### config.mk
export PLATFORM = asap7
export DESIGN_NAME = score_scan
export DESIGN_NICKNAME = d
export VERILOG_FILES = /design/src/rtl/score_scan.sv
export SDC_FILE = /design/constraint.sdc
export NUM_CORES = 1
export LEC_CHECK = 0
export BUFFER_PORTS_ARGS = -buffer_cell BUFx2_ASAP7_75t_R
export CAP_MARGIN = 20
export CORE_ASPECT_RATIO = 0.8
export CORE_MARGIN = 1
export CORE_UTILIZATION = 55
export CORNER = BC
export CTS_CLUSTER_DIAMETER = 20
export DETAILED_ROUTE_END_ITERATION = 7
export GPL_ROUTABILITY_DRIVEN = 0
export PLACE_DENSITY = 0.81
export SYNTH_ARGS = -nofsm -noshare
export SYNTH_HDL_FRONTEND = slang
export SYNTH_SLANG_ARGS = --single-unit
### constraint.sdc
# times in ps, capacitances in fF
create_clock -name clk -period 250 [get_ports clk]
set_input_delay 37.5 -clock clk [delete_from_list [all_inputs] [get_ports clk]]
set_output_delay 37.5 -clock clk [all_outputs]
set_load 0.5 [all_outputs]
### src/rtl/score_scan.sv
// Binary-to-BCD score display: sequential double-dabble converter feeding a
// four-digit multiplexed scan. Optional macro LEADING_ZERO_BLANK_EN blanks leading zeros.
module score_scan #(
    parameter int unsigned REFRESH_DIV = 100000
) (
    input  logic        clk,
    input  logic        rst_n,
    input  logic [13:0] score,
    input  logic        load,
    output logic        busy,
    output logic [7:0]  digit,
    output logic [3:0]  an
);
    // state | meaning
    // IDLE  | display stable, waiting for a load strobe
    // CONV  | 14 double-dabble steps in flight, load ignored
    typedef enum logic {IDLE, CONV} state_t;

    localparam int CW = (REFRESH_DIV > 1) ? $clog2(REFRESH_DIV) : 1;

    state_t         state_q, state_d;
    logic [3:0]     step_q, step_d;
    logic [13:0]    bin_q, bin_d;
    logic [15:0]    bcd_q, bcd_d;
    logic [15:0]    disp_q, disp_d;
    logic [CW-1:0]  ref_q, ref_d;
    logic [1:0]     sel_q, sel_d;
    logic [3:0]     an_q, an_d;
    logic [7:0]     digit_q, digit_d;
    logic [15:0]    adj;
    logic [15:0]    shifted;
    logic [1:0]     msd;

    always_ff @(posedge clk) begin
        if (!rst_n) begin
            state_q <= IDLE;
            step_q  <= 4'd0;
            bin_q   <= 14'd0;
            bcd_q   <= 16'd0;
            disp_q  <= 16'd0;
            ref_q   <= '0;
            sel_q   <= 2'd0;
            an_q    <= 4'b1110;
            digit_q <= 8'h00;
        end else begin
            state_q <= state_d;
            step_q  <= step_d;
            bin_q   <= bin_d;
            bcd_q   <= bcd_d;
            disp_q  <= disp_d;
            ref_q   <= ref_d;
            sel_q   <= sel_d;
            an_q    <= an_d;
            digit_q <= digit_d;
        end
    end

    always_comb begin
        for (int k = 0; k < 4; k++) begin
            adj[k*4 +: 4] = (bcd_q[k*4 +: 4] >= 4'd5) ? bcd_q[k*4 +: 4] + 4'd3
                                                       : bcd_q[k*4 +: 4];
        end
        shifted = {adj[14:0], bin_q[13]};
    end

    always_comb begin
        state_d = state_q;
        step_d  = step_q;
        bin_d   = bin_q;
        bcd_d   = bcd_q;
        disp_d  = disp_q;
        case (state_q)
            IDLE: begin
                if (load) begin
                    bin_d   = (score > 14'd9999) ? 14'd9999 : score;
                    bcd_d   = 16'd0;
                    step_d  = 4'd0;
                    state_d = CONV;
                end
            end
            CONV: begin
                bcd_d  = shifted;
                bin_d  = {bin_q[12:0], 1'b0};
                step_d = step_q + 4'd1;
                // final step lands directly in the display so it never sees a partial value
                if (step_q == 4'd13) begin
                    disp_d  = shifted;
                    state_d = IDLE;
                end
            end
            default: state_d = IDLE;
        endcase
    end

    always_comb begin
        if (disp_d[15:12] != 4'd0)     msd = 2'd3;
        else if (disp_d[11:8] != 4'd0) msd = 2'd2;
        else if (disp_d[7:4] != 4'd0)  msd = 2'd1;
        else                           msd = 2'd0;
    end

    // an/digit are computed from next-cycle select and display so they move together with them
    always_comb begin
        if (ref_q == CW'(REFRESH_DIV - 1)) begin
            ref_d = '0;
            sel_d = sel_q + 2'd1;
        end else begin
            ref_d = ref_q + 1'b1;
            sel_d = sel_q;
        end
        an_d    = ~(4'b0001 << sel_d);
        digit_d = {4'b0000, disp_d[{sel_d, 2'b00} +: 4]};
`ifdef LEADING_ZERO_BLANK_EN
        if (sel_d > msd) an_d = 4'b1111;
`endif
    end

    assign busy  = (state_q == CONV);
    assign an    = an_q;
    assign digit = digit_q;

endmodule
### asap7_excerpts/config.mk
# From asap7/config.mk (excerpt)
# A value set with ?= is a default, which the design's own settings replace.
export DONT_USE_CELLS          = *x1p*_ASAP7* *xp*_ASAP7*
export DONT_USE_CELLS          += SDF* ICG*
export MIN_ROUTING_LAYER       ?= M2
export MIN_CLK_ROUTING_LAYER   ?= M4
export MAX_ROUTING_LAYER       ?= M7
### asap7_excerpts/tech.lef
# From asap7/lef/asap7_tech_1x_201209.lef (excerpt)
LAYER M2
  TYPE ROUTING ;
  DIRECTION HORIZONTAL ;
  WIDTH 0.018 ;
  PITCH 0.045 0.036 ;
END M2
LAYER M3
  TYPE ROUTING ;
  DIRECTION VERTICAL ;
  PITCH 0.036 ;
  WIDTH 0.018 ;
END M3
LAYER M4
  TYPE ROUTING ;
  DIRECTION HORIZONTAL ;
  PITCH 0.048 ;
  WIDTH 0.024 ;
END M4
LAYER M5
  TYPE ROUTING ;
  DIRECTION VERTICAL ;
  PITCH 0.048 ;
  WIDTH 0.024 ;
END M5
LAYER M6
  TYPE ROUTING ;
  DIRECTION HORIZONTAL ;
  PITCH 0.064 ;
  WIDTH 0.032 ;
END M6
LAYER M7
  TYPE ROUTING ;
  DIRECTION VERTICAL ;
  PITCH 0.064 ;
  WIDTH 0.032 ;
  TYPE ROUTING ;
  DIRECTION VERTICAL ;
END M7
# From asap7/lef/asap7sc7p5t_28_R_1x_220121a.lef (excerpt)
SITE asap7sc7p5t
  CLASS CORE ;
  SIZE 0.054 BY 0.270 ;
END asap7sc7p5t
### asap7_excerpts/setRC.tcl
# From asap7/setRC.tcl (excerpt)
# Resistance in kohm and capacitance in fF, per um of wire. Final timing uses extracted values instead.
set_layer_rc -layer M2 -resistance 4.62311E-02 -capacitance 1.84542E-01
set_layer_rc -layer M3 -resistance 3.63251E-02 -capacitance 1.53955E-01
set_layer_rc -layer M4 -resistance 2.03083E-02 -capacitance 1.89434E-01
set_layer_rc -layer M5 -resistance 1.93005E-02 -capacitance 1.71593E-01
set_layer_rc -layer M6 -resistance 1.18619E-02 -capacitance 1.76146E-01
set_layer_rc -layer M7 -resistance 1.25311E-02 -capacitance 1.47030E-01
set_wire_rc -signal -resistance 3.23151E-02 -capacitance 1.73323E-01
set_wire_rc -clock -resistance 5.13971E-02 -capacitance 1.44549E-01
### asap7_excerpts/cells.lib
/* Parts of the Liberty data used for synthesis and timing (excerpt, values as in the source). It
   holds, for a selection of cell families, the type with the most instances after synthesis (run
   1). It also covers part of the worst setup path after synthesis (run 1). Some of that path's arcs
   have their delay table, in full. Units and nominal conditions, the same in each file, are given
   once. Everything else is left out. */
/* asap7/lib/NLDM/asap7sc7p5t_INVBUF_RVT_FF_nldm_220122.lib.gz */
library (asap7sc7p5t_INVBUF_RVT_FF_nldm_211120) {
  delay_model : table_lookup;
  capacitive_load_unit (1,ff);
  leakage_power_unit : "1pW";
  time_unit : "1ps";
  voltage_unit : "1V";
  input_threshold_pct_fall : 50;
  input_threshold_pct_rise : 50;
  nom_temperature : 0;
  nom_voltage : 0.77;
  output_threshold_pct_fall : 50;
  output_threshold_pct_rise : 50;
  slew_lower_threshold_pct_fall : 10;
  slew_lower_threshold_pct_rise : 10;
  slew_upper_threshold_pct_fall : 90;
  slew_upper_threshold_pct_rise : 90;
  operating_conditions (PVT_0P77V_0C) {
    process : 1;
    temperature : 0;
    voltage : 0.77;
  }
  cell (INVx1_ASAP7_75t_R) {
    area : 0.04374;
    leakage_power () {
      value : 32.6162;
    }
    pin (Y) {
      direction : output;
      function : "!A";
    }
    pin (A) {
      direction : input;
      capacitance : 0.683716;
      rise_capacitance : 0.683678;
      fall_capacitance : 0.683716;
    }
  }
}
/* asap7/lib/NLDM/asap7sc7p5t_SIMPLE_RVT_FF_nldm_211120.lib.gz */
library (asap7sc7p5t_SIMPLE_RVT_FF_nldm_250407) {
  lu_table_template (delay_template_7x7) {
    variable_1 : input_net_transition;
    variable_2 : total_output_net_capacitance;
  }
  cell (AND2x2_ASAP7_75t_R) {
    area : 0.08748;
    cell_leakage_power : 91.3895;
    leakage_power () {
      value : 91.3895;
    }
    pin (Y) {
      direction : output;
      function : "(A * B)";
    }
    pin (A) {
      direction : input;
      capacitance : 0.565527;
      rise_capacitance : 0.565527;
      fall_capacitance : 0.554236;
    }
    pin (B) {
      direction : input;
      capacitance : 0.577011;
      rise_capacitance : 0.576139;
      fall_capacitance : 0.577011;
    }
  }
  cell (AND2x4_ASAP7_75t_R) {
    area : 0.1458;
    pin (Y) {
      direction : output;
      function : "(A * B)";
      timing () {
        related_pin : "B";
        timing_sense : positive_unate;
        timing_type : combinational;
        cell_rise (delay_template_7x7) {
          index_1 ("5, 10, 20, 40, 80, 160, 320");
          index_2 ("2.88, 5.76, 11.52, 23.04, 46.08, 92.16, 184.32");
          values ( \
            "14.0492, 16.5452, 20.8609, 28.7808, 44.1583, 74.7182, 135.736", \
            "15.5063, 17.9984, 22.314, 30.2444, 45.6274, 76.1916, 137.231", \
            "18.0845, 20.5913, 24.9055, 32.8447, 48.2361, 78.8027, 139.829", \
            "21.4356, 23.9774, 28.3677, 36.4382, 51.8432, 82.4045, 143.436", \
            "25.8018, 28.368, 32.7724, 40.7737, 56.2754, 86.9663, 148", \
            "31.0228, 33.8, 38.2879, 46.2863, 61.7711, 92.3017, 153.415", \
            "36.722, 39.8837, 44.7788, 52.8986, 68.2832, 98.8478, 159.849" \
          );
        }
      }
    }
    pin (A) {
      direction : input;
      capacitance : 1.12829;
      rise_capacitance : 1.12829;
      fall_capacitance : 1.10568;
    }
    pin (B) {
      direction : input;
      capacitance : 1.0873;
      rise_capacitance : 1.08537;
      fall_capacitance : 1.0873;
    }
  }
  cell (NAND2x1_ASAP7_75t_R) {
    area : 0.08748;
    cell_leakage_power : 73.0228;
    leakage_power () {
      value : 73.0228;
    }
    pin (Y) {
      direction : output;
      function : "(!A) + (!B)";
    }
    pin (A) {
      direction : input;
      capacitance : 1.07898;
      rise_capacitance : 1.07898;
      fall_capacitance : 1.04531;
    }
    pin (B) {
      direction : input;
      capacitance : 1.08055;
      rise_capacitance : 1.07894;
      fall_capacitance : 1.08055;
    }
  }
  cell (OR5x1_ASAP7_75t_R) {
    area : 0.11664;
    pin (Y) {
      direction : output;
      function : "(A) + (B) + (C) + (D) + (E)";
      timing () {
        related_pin : "D";
        timing_sense : positive_unate;
        timing_type : combinational;
        cell_fall (delay_template_7x7) {
          index_1 ("5, 10, 20, 40, 80, 160, 320");
          index_2 ("0.72, 1.44, 2.88, 5.76, 11.52, 23.04, 46.08");
          values ( \
            "31.0154, 34.1902, 39.3472, 47.8413, 62.5728, 89.858, 143.277", \
            "31.9488, 35.1254, 40.2692, 48.7728, 63.4906, 90.7866, 144.206", \
            "33.6021, 36.7786, 41.9195, 50.4247, 65.15, 92.4509, 145.871", \
            "36.3921, 39.5975, 44.7668, 53.2798, 68.0244, 95.3381, 148.739", \
            "40.2084, 43.5131, 48.8743, 57.6098, 72.5667, 99.9795, 153.383", \
            "46.3699, 49.8347, 55.3851, 64.3203, 79.5006, 107.21, 160.851", \
            "57.3596, 61.1592, 67.1435, 76.5934, 92.1576, 120.086, 173.673" \
          );
        }
      }
    }
    pin (A) {
      direction : input;
      capacitance : 0.56734;
      rise_capacitance : 0.56734;
      fall_capacitance : 0.565436;
    }
    pin (B) {
      direction : input;
      capacitance : 0.522478;
      rise_capacitance : 0.511084;
      fall_capacitance : 0.522478;
    }
    pin (C) {
      direction : input;
      capacitance : 0.520474;
      rise_capacitance : 0.508527;
      fall_capacitance : 0.520474;
    }
    pin (D) {
      direction : input;
      capacitance : 0.52088;
      rise_capacitance : 0.508005;
      fall_capacitance : 0.52088;
    }
    pin (E) {
      direction : input;
      capacitance : 0.561649;
      rise_capacitance : 0.547954;
      fall_capacitance : 0.561649;
    }
  }
}
/* asap7/lib/NLDM/asap7sc7p5t_SEQ_RVT_FF_nldm_220123.lib */
library (asap7sc7p5t_SEQ_RVT_FF_nldm_220123) {
  lu_table_template (delay_template_7x7) {
    variable_1 : input_net_transition;
    variable_2 : total_output_net_capacitance;
  }
  cell (DFFHQNx1_ASAP7_75t_R) {
    area : 0.2916;
    leakage_power () {
      value : 150.698;
    }
    pin (QN) {
      direction : output;
      function : "IQN";
      timing () {
        related_pin : "CLK";
        timing_sense : non_unate;
        timing_type : rising_edge;
        cell_fall (delay_template_7x7) {
          index_1 ("5, 10, 20, 40, 80, 160, 320");
          index_2 ("0.72, 1.44, 2.88, 5.76, 11.52, 23.04, 46.08");
          values ( \
            "32.221, 35.789, 41.5655, 50.4255, 65.2031, 92.4605, 145.878", \
            "33.746, 37.3171, 43.095, 51.954, 66.7169, 93.9906, 147.409", \
            "36.461, 40.0331, 45.8049, 54.6668, 69.46, 96.7046, 150.123", \
            "40.3932, 43.9543, 49.7248, 58.5865, 73.3693, 100.627, 154.045", \
            "45.564, 49.1282, 54.8955, 63.7651, 78.5317, 105.809, 159.231", \
            "52.3004, 55.8437, 61.6145, 70.4879, 85.2735, 112.537, 165.966", \
            "60.604, 64.1543, 69.9242, 78.7897, 93.5819, 120.861, 174.31" \
          );
        }
      }
    }
    pin (CLK) {
      direction : input;
      capacitance : 0.52201;
      rise_capacitance : 0.517449;
      fall_capacitance : 0.52201;
    }
    pin (D) {
      direction : input;
      capacitance : 0.62135;
      rise_capacitance : 0.62135;
      fall_capacitance : 0.619256;
    }
    ff (IQN,IQNN) {
      clocked_on : "CLK";
      next_state : "!D";
    }
  }
}
# Cells and area after synthesis (run 1), for the excerpt's cell types
# lib_cell n total_area_um2
set synth_cell_usage {}
lappend synth_cell_usage {DFFHQNx1 78 22.745}
lappend synth_cell_usage {INVx1 40 1.750}
lappend synth_cell_usage {NAND2x1 38 3.324}
lappend synth_cell_usage {AND2x2 30 2.624}
lappend synth_cell_usage {OR5x1 6 0.700}
lappend synth_cell_usage {AND2x4 2 0.292}
lappend synth_cell_usage {{types not in the excerpt (30)} 245 25.500}
lappend synth_cell_usage {{all cells} 439 56.935}

# Worst setup path after synthesis (run 1), arc by arc
# OpenSTA, ideal clock, no wires.
dict set report synth_path_start {
  path_kind {reg2reg}
  launch_clock_arrival_ps 0.0
}
# lib_cell pins edge_in_out input_slew_ps load_fF cell_delay_ps t_out_ps
set synth_arcs {}
lappend synth_arcs {DFFHQNx1 CLK->QN rise->fall 0.0 4.09 43.8 43.8}
lappend synth_arcs {OR5x1 A->Y fall->fall 30.4 0.69 30.8 74.6}
lappend synth_arcs {BUFx3 A->Y fall->fall 11.3 5.71 18.5 93.1}
lappend synth_arcs {OR5x1 D->Y fall->fall 12.7 2.81 40.5 133.5}
lappend synth_arcs {OR5x1 E->Y fall->fall 22.5 3.24 43.5 177.0}
lappend synth_arcs {OR3x1 C->Y fall->fall 24.5 2.33 28.1 205.2}
lappend synth_arcs {XNOR2x1 B->Y fall->rise 16.7 1.09 11.0 216.2}
lappend synth_arcs {AND2x4 B->Y rise->rise 15.1 0.62 14.8 231.0}
dict set report synth_path_end {
  arrival_time_ps 231.0
  required_ps 235.1
  path_slack_ps 4.1
}

==> run_results.csv, run 1 <==
group,metric,value,unit
status,status,"completed",
route,drc_errors,0,
route,drt_iter0_drc,118,
timing,min_period_over_period,96.3,%
setup_path,crit_top_cell,"BUFx6f",
cts,cts_made_buffers,9,
logic_synthesis,synth_cells,439,
timing,rsz0062_at_grt,"no",
setup_path,critPathBufInv,4,
flow_run,drv_cap,0,
timing,period_minus_slack,241,ps
setup_path,cp.arrival,203,ps
power_and_ir_drop,p_leak,40.1,nW
cts,clk_latency,48,ps
timing,hold_viol_final,0,
cells_and_area,final_cells,533,
timing,setup_slack,9.13,ps
timing,clock_skew,2.93,ps
die,die-area,148,µm²
setup_path,end_kind,"primary output",
timing,whs,2.23,ps
placement,dp.cells,517,
placement,hpwl,686,µm
cells_and_area,layout.nets,479,
route,avgViaCountPerCell,7.07,
route,wl_m4,82,µm
timing,maxSlewViolCount,0,
logic_synthesis,yosysTopAreaCellShare,39.9,%
logic_synthesis,ys_types,36,
timing,max_freq,4150,MHz
logic_synthesis,syn_area_per_cell,0.130,µm²
setup_path,crit_type,"flip-flop to primary output",
cts,cts.sinks,78,
die,coreArea,101,µm²
logic_synthesis,synth_top_area_cell,"DFFHQNx1",
timing,worst_pin_slew,108,ps
cts,cts.htree.levels,3,
route,routed_wl,945,µm
route,first_pass_iters,3,
cells_and_area,layout_commonest_cell,"DFFHQNx1",
setup_path,crit_family,"buffers and inverters",
die,row_count,33,
cts,ctsHoldBuffers,0,
worst_hold_path,hp-class,"input pin to flip-flop",
cells_and_area,finish.instance_area,62.0,µm²
logic_synthesis,synth_area_leaders,"DFFHQNx1 40%, NAND2x1 5.8%, OA211x2 5.3%, AND2x2 4.6%, AND3x1 4.1%",
timing,relSlewSlack,66.4,%
cts,cts_setup_buffers,0,
cts,cts_tree,"built",
placement,place_area,59.9,µm²
cells_and_area,post-route-util,61.3,%
logic_synthesis,dominantRegCellSynth,"DFFHQNx1",
logic_synthesis,synth-seq-area-share,39.9,%
power_and_ir_drop,max-vdd-ir-drop,0.00480,V
cells_and_area,mostFrequentLayoutCells,"78 x DFFHQNx1, 40 x INVx1, 38 x NAND2x1, 30 x AND2x2, 27 x AND3x1",
global_routing,grt_usage,8.13,%
global_routing,grt.overflow.total,0,
timing,setup_viol,0,
route,wl_per_cell,1.77,µm
die,dieWidth,13.4,µm
cts,clock_path_buffers,2,
die,initial_core_util,56.3,%
setup_path,worstPathCellList,"BUFx6f > INVx1 > BUFx6f > BUFx2",
power_and_ir_drop,total_power,920,µW
route,wl_m2,392,µm
setup_path,crit_slowest_cell,"DFFHQNx1",
placement,port_buffers,25,
die,ioPinCount,30,
cts,path_clk_slew,19,ps
logic_synthesis,syn-cell-area,56.9,µm²
cells_and_area,n_antenna_cell,0,
logic_synthesis,yosysWarnings,1,
cts,root_buffer,"BUFx4",
placement,dp_slack,17.4,ps
setup_path,required,213,ps
cells_and_area,drive_above_1_share,34.0,%
route,vias,3769,
global_routing,grt_pass1_wl,1580,µm
cells_and_area,syn2layout_area_growth,8.81,%
route,wl_m3,448,µm
logic_synthesis,async_reset_ff_share,0,%
route,drtAntennaViolNets,0,
timing,final.setup.tns,0,ps
logic_synthesis,synth-seq-cells,78,
global_routing,grt_pass1_vias,3560,
global_routing,grt_max_degree,43,
power_and_ir_drop,powerDensity,14800,nW/µm²
setup_path,cp_max_fo,42,
setup_path,start_kind,"flip-flop",
die,die_h,11.1,µm
setup_path,critPathMaxStageDelay,47,ps
[worst paths after layout]
kind,start,cells after the start,to,slack [ps]
setup / recovery,busy,4,busy,9
hold / removal,score[0],2,bin_q[0],2
setup reg to reg,ref_q[2],6,ref_q[16],21
hold reg to reg,sel_q[1],1,an[1],37
[worst register-to-register path, stage by stage, from the launching register on]
cell      delay [ps]
DFFHQNx1          45
OR5x1             42
OR5x1             43
OR5x1             38
OR3x1             27
XNOR2x1           12
AND2x4            15
[metal layers]
layer	vias to the layer above	share of wire, %	GRT usage (%)
M7	-	0	0
M6	0	0	0
M5	0	2.3	2.19
M4	29	8.7	2.99
M3	181	47	15.6
M2	2010	41	18.9
M1	1549	-	-
[state kept, by name, summed over array words and instances (netlist names)]
signal,count
digit,4
bcd_q,16
step_q,4
ref_q,17
busy,1
sel_q,2
an,4
disp_q,16
bin_q,14
[layout make-up]
cell class	instances	area, µm²
Clock inverter	3	0.262
Multi-Input combinational cell	293	30.4
Tie cell	4	0.175
Fill cell	499	39.1
Inverter	40	1.75
Timing Repair Buffer	36	2.90
Sequential cell	78	22.7
Clock buffer	13	1.78
Tap cell	66	1.92
[power breakdown]
part           switching [mW]  total [mW]  leakage (nW)  internal (mW)
logic                  0.0381      0.0705          25.7         0.0324
clock network           0.174       0.362          1.70          0.188
registers             0.00759       0.487          12.7          0.480
total                   0.219       0.920          40.1          0.700
[cells by family (layout without fill, tap and decap cells)]
family	Yosys count	count (layout)	share of synthesized area, %
buffers and inverters	67	92	6.56
DFF	78	78	39.9
AOI/OAI and AO/OA	112	112	22.5
other	1	4	0.0768
and+or+nand+nor	171	171	28.1
xor gates and xnor gates	10	10	2.87
[cells in the mapped netlist, types with 2 or more instances]
| cell type | count |
|---|---|
| AO221x1 | 4 |
| XNOR2x1 | 2 |
| OA21x2 | 23 |
| AOI21x1 | 11 |
| INVx1 | 40 |
| NOR3x1 | 3 |
| AND3x1 | 27 |
| AND2x2 | 30 |
| XNOR2x2 | 4 |
| NAND2x1 | 38 |
| AND4x1 | 3 |
| OR4x1 | 2 |
| OA211x2 | 26 |
| AO21x1 | 23 |
| OR2x4 | 3 |
| OR3x1 | 25 |
| OR4x2 | 2 |
| NOR2x1 | 17 |
| AO22x1 | 3 |
| AOI211x1 | 3 |
| OR5x1 | 6 |
| OR2x2 | 10 |
| OAI22x1 | 6 |
| OAI21x1 | 10 |
| XOR2x2 | 4 |
| DFFHQNx1 | 78 |
| BUFx2 | 26 |
| AND2x4 | 2 |
[what timing repair did]
item,CTS,global route
endpoints found under the setup margin,1,1
pin swaps,0,0
gates resized for setup,1,3
Power figures use the tool's default switching activity.
==> inputs of run 2 (changes only) <==
==> constraint.sdc (replaced) <==
# times in ps, capacitances in fF
create_clock -name clk -period 250 [get_ports clk]
set_input_delay 0 -clock clk [delete_from_list [all_inputs] [get_ports clk]]
set_output_delay 0 -clock clk [all_outputs]
set_load 0.5 [all_outputs]
==> run 2 against run 1 <==
- sequential share of layout area is 1.3 points lower
- sequential cell count unchanged
- clock power down 14%
- largest cell class unchanged
- critical path type is now flip-flop to flip-flop
==> run_results.csv, run 2 (synthesized netlist as in run 1, its figures left out) <==
group,metric,value,unit
timing,rsz0062_at_grt,"no",
cts,path_clk_slew,20,ps
setup_path,crit_type,"flip-flop to flip-flop",
setup_path,cp_max_fo,4,
cells_and_area,post-route-util,63.6,%
cells_and_area,biggestRegsByFlops,"ref_q x17, bcd_q x16, disp_q x16",
route,routed_wl,957,µm
setup_path,critPathBufInv,0,
cts,cts.sinks,78,
setup_path,crit_family,"simple AND/OR/NAND/NOR gates",
setup_path,worstPathCellList,"OR5x1 > OR5x1 > OR5x1 > OR3x1 > XNOR2x1 > AND2x4",
die,initial_core_util,56.3,%
setup_path,cp.arrival,274,ps
flow_run,drv_cap,0,
timing,hold_viol_final,0,
cells_and_area,layout_commonest_cell,"DFFHQNx1",
placement,hpwl,678,µm
route,first_pass_iters,4,
die,coreArea,101,µm²
route,vias,3904,
cells_and_area,drive_above_1_share,38.9,%
cells_and_area,syn2layout_area_growth,12.9,%
cts,cts_made_buffers,9,
global_routing,grt_usage,8.18,%
cells_and_area,mostFrequentLayoutCells,"78 x DFFHQNx1, 63 x BUFx2, 40 x INVx1, 38 x NAND2x1, 30 x AND2x2",
die,row_count,33,
worst_hold_path,hold_path_depth,4,
global_routing,grt_pass1_vias,3684,
placement,dp.cells,517,
cts,root_buffer,"BUFx4",
setup_path,crit_slowest_cell,"DFFHQNx1",
timing,whs,2.56,ps
cells_and_area,regMostFlops,"ref_q",
cts,clock_path_buffers,2,
die,dieWidth,13.4,µm
global_routing,grt.overflow.total,0,
timing,setup_viol,0,
die,die-area,148,µm²
cells_and_area,n_antenna_cell,0,
die,ioPinCount,30,
status,status,"completed",
placement,dp_slack,19.1,ps
timing,final.setup.tns,0,ps
cts,ctsResizeCount,0,
setup_path,end_kind,"flip-flop",
setup_path,critPathMaxStageDelay,44,ps
route,wl_per_cell,1.68,µm
global_routing,grt_max_degree,43,
worst_hold_path,hp-class,"input pin to flip-flop",
cells_and_area,final_cells,570,
cells_and_area,layout.nets,516,
timing,clock_skew,3.05,ps
setup_path,crit_top_cell,"OR5x1",
route,drtAntennaViolNets,0,
global_routing,grt_pass1_wl,1590,µm
route,avgViaCountPerCell,6.85,
setup_path,start_kind,"flip-flop",
setup_path,reg2reg_depth,6,
cts,cts.htree.levels,3,
timing,period_minus_slack,229,ps
die,die_h,11.1,µm
cts,cts_setup_buffers,0,
setup_path,path_depth,6,
placement,port_buffers,25,
power_and_ir_drop,max-vdd-ir-drop,0.00387,V
timing,setup_slack,21.5,ps
timing,max_freq,4380,MHz
power_and_ir_drop,p_leak,41.3,nW
setup_path,required,295,ps
timing,worst_pin_slew,87.0,ps
cells_and_area,largest_reg_flops,17,
timing,maxSlewViolCount,0,
route,drt_iter0_drc,99,
timing,relSlewSlack,72.8,%
cts,cts_tree,"built",
route,drc_errors,0,
power_and_ir_drop,powerDensity,13800,nW/µm²
cts,clk_latency,48,ps
timing,min_period_over_period,91.4,%
## run 2: report_power, final
group	total [mW]	internal (mW)	switching [mW]	leakage (nW)
registers	0.488	0.480	0.00742	12.7
logic	0.0844	0.0427	0.0416	27.3
clock network	0.312	0.151	0.162	1.32
## run 2: final cells by class
type                    count  area, µm²
well taps                  66       1.92
clock buffers              14       1.57
multi-input cells         293       30.4
clock inverters             2      0.146
flip-flops and latches     78       22.7
repair buffers             73       5.54
tie cells                   4      0.175
fillers                   512       36.8
inverters                  40       1.75
## run 2: per-stage QoR
| step | total power [mW] | area, µm² |
|---|---|---|
| floorplan | 0.563 | 57.1 |
| global placement | 0.574 | 59.9 |
| detailed placement | 0.575 | 59.9 |
| CTS | 0.885 | 64.3 |
| global route | 0.905 | 64.3 |
| finish | 0.884 | 64.3 |
## run 2: what timing repair did
| item | in CTS | in global routing |
|---|---|---|
| hold buffers | 37 | 0 |
| endpoints found under the hold margin | 29 | 0 |
| endpoints found under the setup margin | 0 | 0 |
## run 2: path summary, 6_finish.rpt
check / startpoint / end / slack, ps
worst max-delay path: ref_q[2] / ref_q[16] / 21
worst min-delay path: score[5] / bin_q[5] / 3
worst max register to register: ref_q[2] / ref_q[16] / 21
worst min register to register: sel_q[1] / an[1] / 37
## run 2: per-layer routing
metal / global-route usage (%) / routed length (µm)
M6: 0 / 0
M7: 0 / 0
M2: 19.2 / 407
M4: 2.94 / 69
M3: 15.5 / 457
M5: 2.42 / 23
## run 2: worst min-delay path, delay by kind of cell
family                 cells  cell delay [ps]
AOI/OAI and AO/OA          2               40
buffers and inverters      2               23
==> inputs of run 3 (changes only) <==
- CORE_ASPECT_RATIO: 0.8 -> unset
- SETUP_SLACK_MARGIN: unset -> 50.0
==> run 3 against run 2 <==
- clock power increased by 47%
- sequential share of layout area fell by 1.6 points
- combinational power is 6.0% higher
- die area fell by 0.17%
- final cell count is 4.0% higher
- critical path depth stayed put
- wire length up 4.0%
- clock skew rose by 2.6 ps
- sequential power is essentially flat
==> run_results.csv, run 3 (synthesized netlist as in run 1, its figures left out) <==
group,metric,value,unit
status,status,"completed",
die,row_count,37,
setup_path,critPathMaxStageDelay,47,ps
cells_and_area,final-seq-area,22.7,µm²
setup_path,end_kind,"flip-flop",
setup_path,worstPathCellList,"OR5x1 > OR5x1 > OR5x1 > OR3x1 > XNOR2x1 > AND2x4",
global_routing,grt.overflow.total,0,
setup_path,start_kind,"flip-flop",
route,vias,4055,
global_routing,grt_max_degree,42,
route,avgViaCountPerCell,6.84,
timing,rsz0062_at_grt,"yes",
route,first_pass_iters,4,
setup_path,crit_top_cell,"OR5x1",
cts,clock_path_buffers,2,
cells_and_area,fillers,490,
timing,period_minus_slack,227,ps
setup_path,cp_max_fo,6,
cells_and_area,post-route-util,66.7,%
timing,worst_pin_slew,114,ps
flow_run,drv_cap,0,
cts,cts.htree.levels,3,
setup_path,crit_type,"flip-flop to flip-flop",
die,die_h,12.2,µm
timing,hold_viol_final,0,
cells_and_area,layout.nets,531,
die,ioPinCount,30,
route,drt_iter0_drc,49,
die,initial_core_util,56.4,%
cts,cts_made_buffers,9,
route,drc_errors,0,
route,wl_m4,86,µm
die,die-area,148,µm²
timing,clock_skew,5.65,ps
route,wl_m2,375,µm
route,drtAntennaViolNets,0,
global_routing,grt_usage,8.41,%
cells_and_area,biggestRegsByFlops,"ref_q x17, bcd_q x16, disp_q x16",
placement,dp_slack,17.2,ps
cells_and_area,drive_above_1_share,41.4,%
placement,port_buffers,25,
route,wl_m3,511,µm
power_and_ir_drop,powerDensity,15400,nW/µm²
cells_and_area,final_cells,593,
die,dieWidth,12.2,µm
cts,cts.sinks,78,
power_and_ir_drop,p_leak,44.8,nW
setup_path,required,294,ps
cells_and_area,syn2layout_area_growth,18.2,%
cells_and_area,layout_commonest_cell,"DFFHQNx1",
setup_path,crit_slowest_cell,"OR5x1",
cells_and_area,multi_input_area,31.1,µm²
setup_path,cp.arrival,271,ps
timing,relSlewSlack,64.4,%
route,routed_wl,995,µm
route,wl_per_cell,1.68,µm
worst_hold_path,hp-class,"input pin to flip-flop",
setup_path,critPathBufInv,0,
timing,max_freq,4400,MHz
power_and_ir_drop,max-vdd-ir-drop,0.00622,V
timing,final.setup.tns,0,ps
timing,maxSlewViolCount,0,
cts,root_buffer,"BUFx2",
cells_and_area,mostFrequentLayoutCells,"78 x DFFHQNx1, 77 x BUFx2, 39 x INVx1, 38 x NAND2x1",
cells_and_area,largest_reg_flops,17,
setup_path,crit_family,"simple AND/OR/NAND/NOR gates",
timing,min_period_over_period,91.0,%
timing,setup_viol,0,
global_routing,grt_pass1_wl,1660,µm
timing,setup_slack,22.5,ps
die,coreArea,101,µm²
cts,cts_tree,"built",
cts,clk_latency,50,ps
cells_and_area,n_antenna_cell,0,
placement,dp.cells,524,
global_routing,grt_pass1_vias,3758,
cts,path_clk_slew,30,ps
placement,hpwl,645,µm
cells_and_area,regMostFlops,"ref_q",
[run 3: cell count changes in the layout (fill, tap and decap cells not counted), moves of 3 or more]
| cell | previous run | this run |
|---|---|---|
| AND2x4 | 2 | 6 |
| BUFx24 | 0 | 4 |
| BUFx3 | 10 | 16 |
| BUFx4 | 9 | 0 |
| AND2x2 | 30 | 27 |
| BUFx2 | 63 | 77 |
[run 3: worst register-to-register path: stages, from the launching register on]
cell and delay (ps):
DFFHQNx1 42, OR5x1 47, OR5x1 46, OR5x1 34, OR3x1 27, XNOR2x1 11
AND2x4 15
[run 3: stage by stage]
step	instance area, µm²	hold slack (ps)	power [mW]
floorplan	57.3	5.57	0.564
global placement	60.1	17.2	0.574
detailed placement	60.1	17.2	0.575
CTS	66.7	0.231	1.04
global route	67.3	0.183	1.06
finish	67.3	2.90	1.04
[run 3: layer usage]
metal  track usage (%)  part of all wire [%]
M3                17.6                    51
M2                18.3                    38
M7                   0                     0
M4                2.75                   8.6
M5                2.27                   2.1
M6                   0                     0
[run 3: worst paths after layout]
path | startpoint | cells past startpoint | end | slack (ps)
setup / recovery | ref_q[4] | 6 | ref_q[16] | 23
hold reg to reg | sel_q[1] | 1 | an[1] | 38
hold / removal | score[6] | 4 | bin_q[6] | 3
setup reg to reg | ref_q[4] | 6 | ref_q[16] | 23
[run 3: where the power goes]
part / switching (mW) / leakage, nW / internal, mW / total, mW
Clock: 0.182 / 2.47 / 0.278 / 0.459
Combinational: 0.0435 / 29.7 / 0.0460 / 0.0895
Sequential: 0.00778 / 12.7 / 0.479 / 0.487
Total: 0.233 / 44.8 / 0.803 / 1.04
[run 3: area by class of cell]
type | instances | share of cell area [%]
clock buffer | 14 | 3.75
clock inverter | 2 | 0.303
inverter | 40 | 2.62
multi-input combinational | 295 | 46.2
sequential | 78 | 33.8
tap | 74 | 3.21
tie | 4 | 0.260
timing repair buffer | 86 | 9.88
[run 3: repair_timing]
item	in CTS	in global routing
endpoints found under the setup margin	22	25
pin swaps	7	3
endpoints found under the hold margin	33	2
hold buffers	41	2
resized for setup	4	5
cloned	2	0
setup buffers	5	3
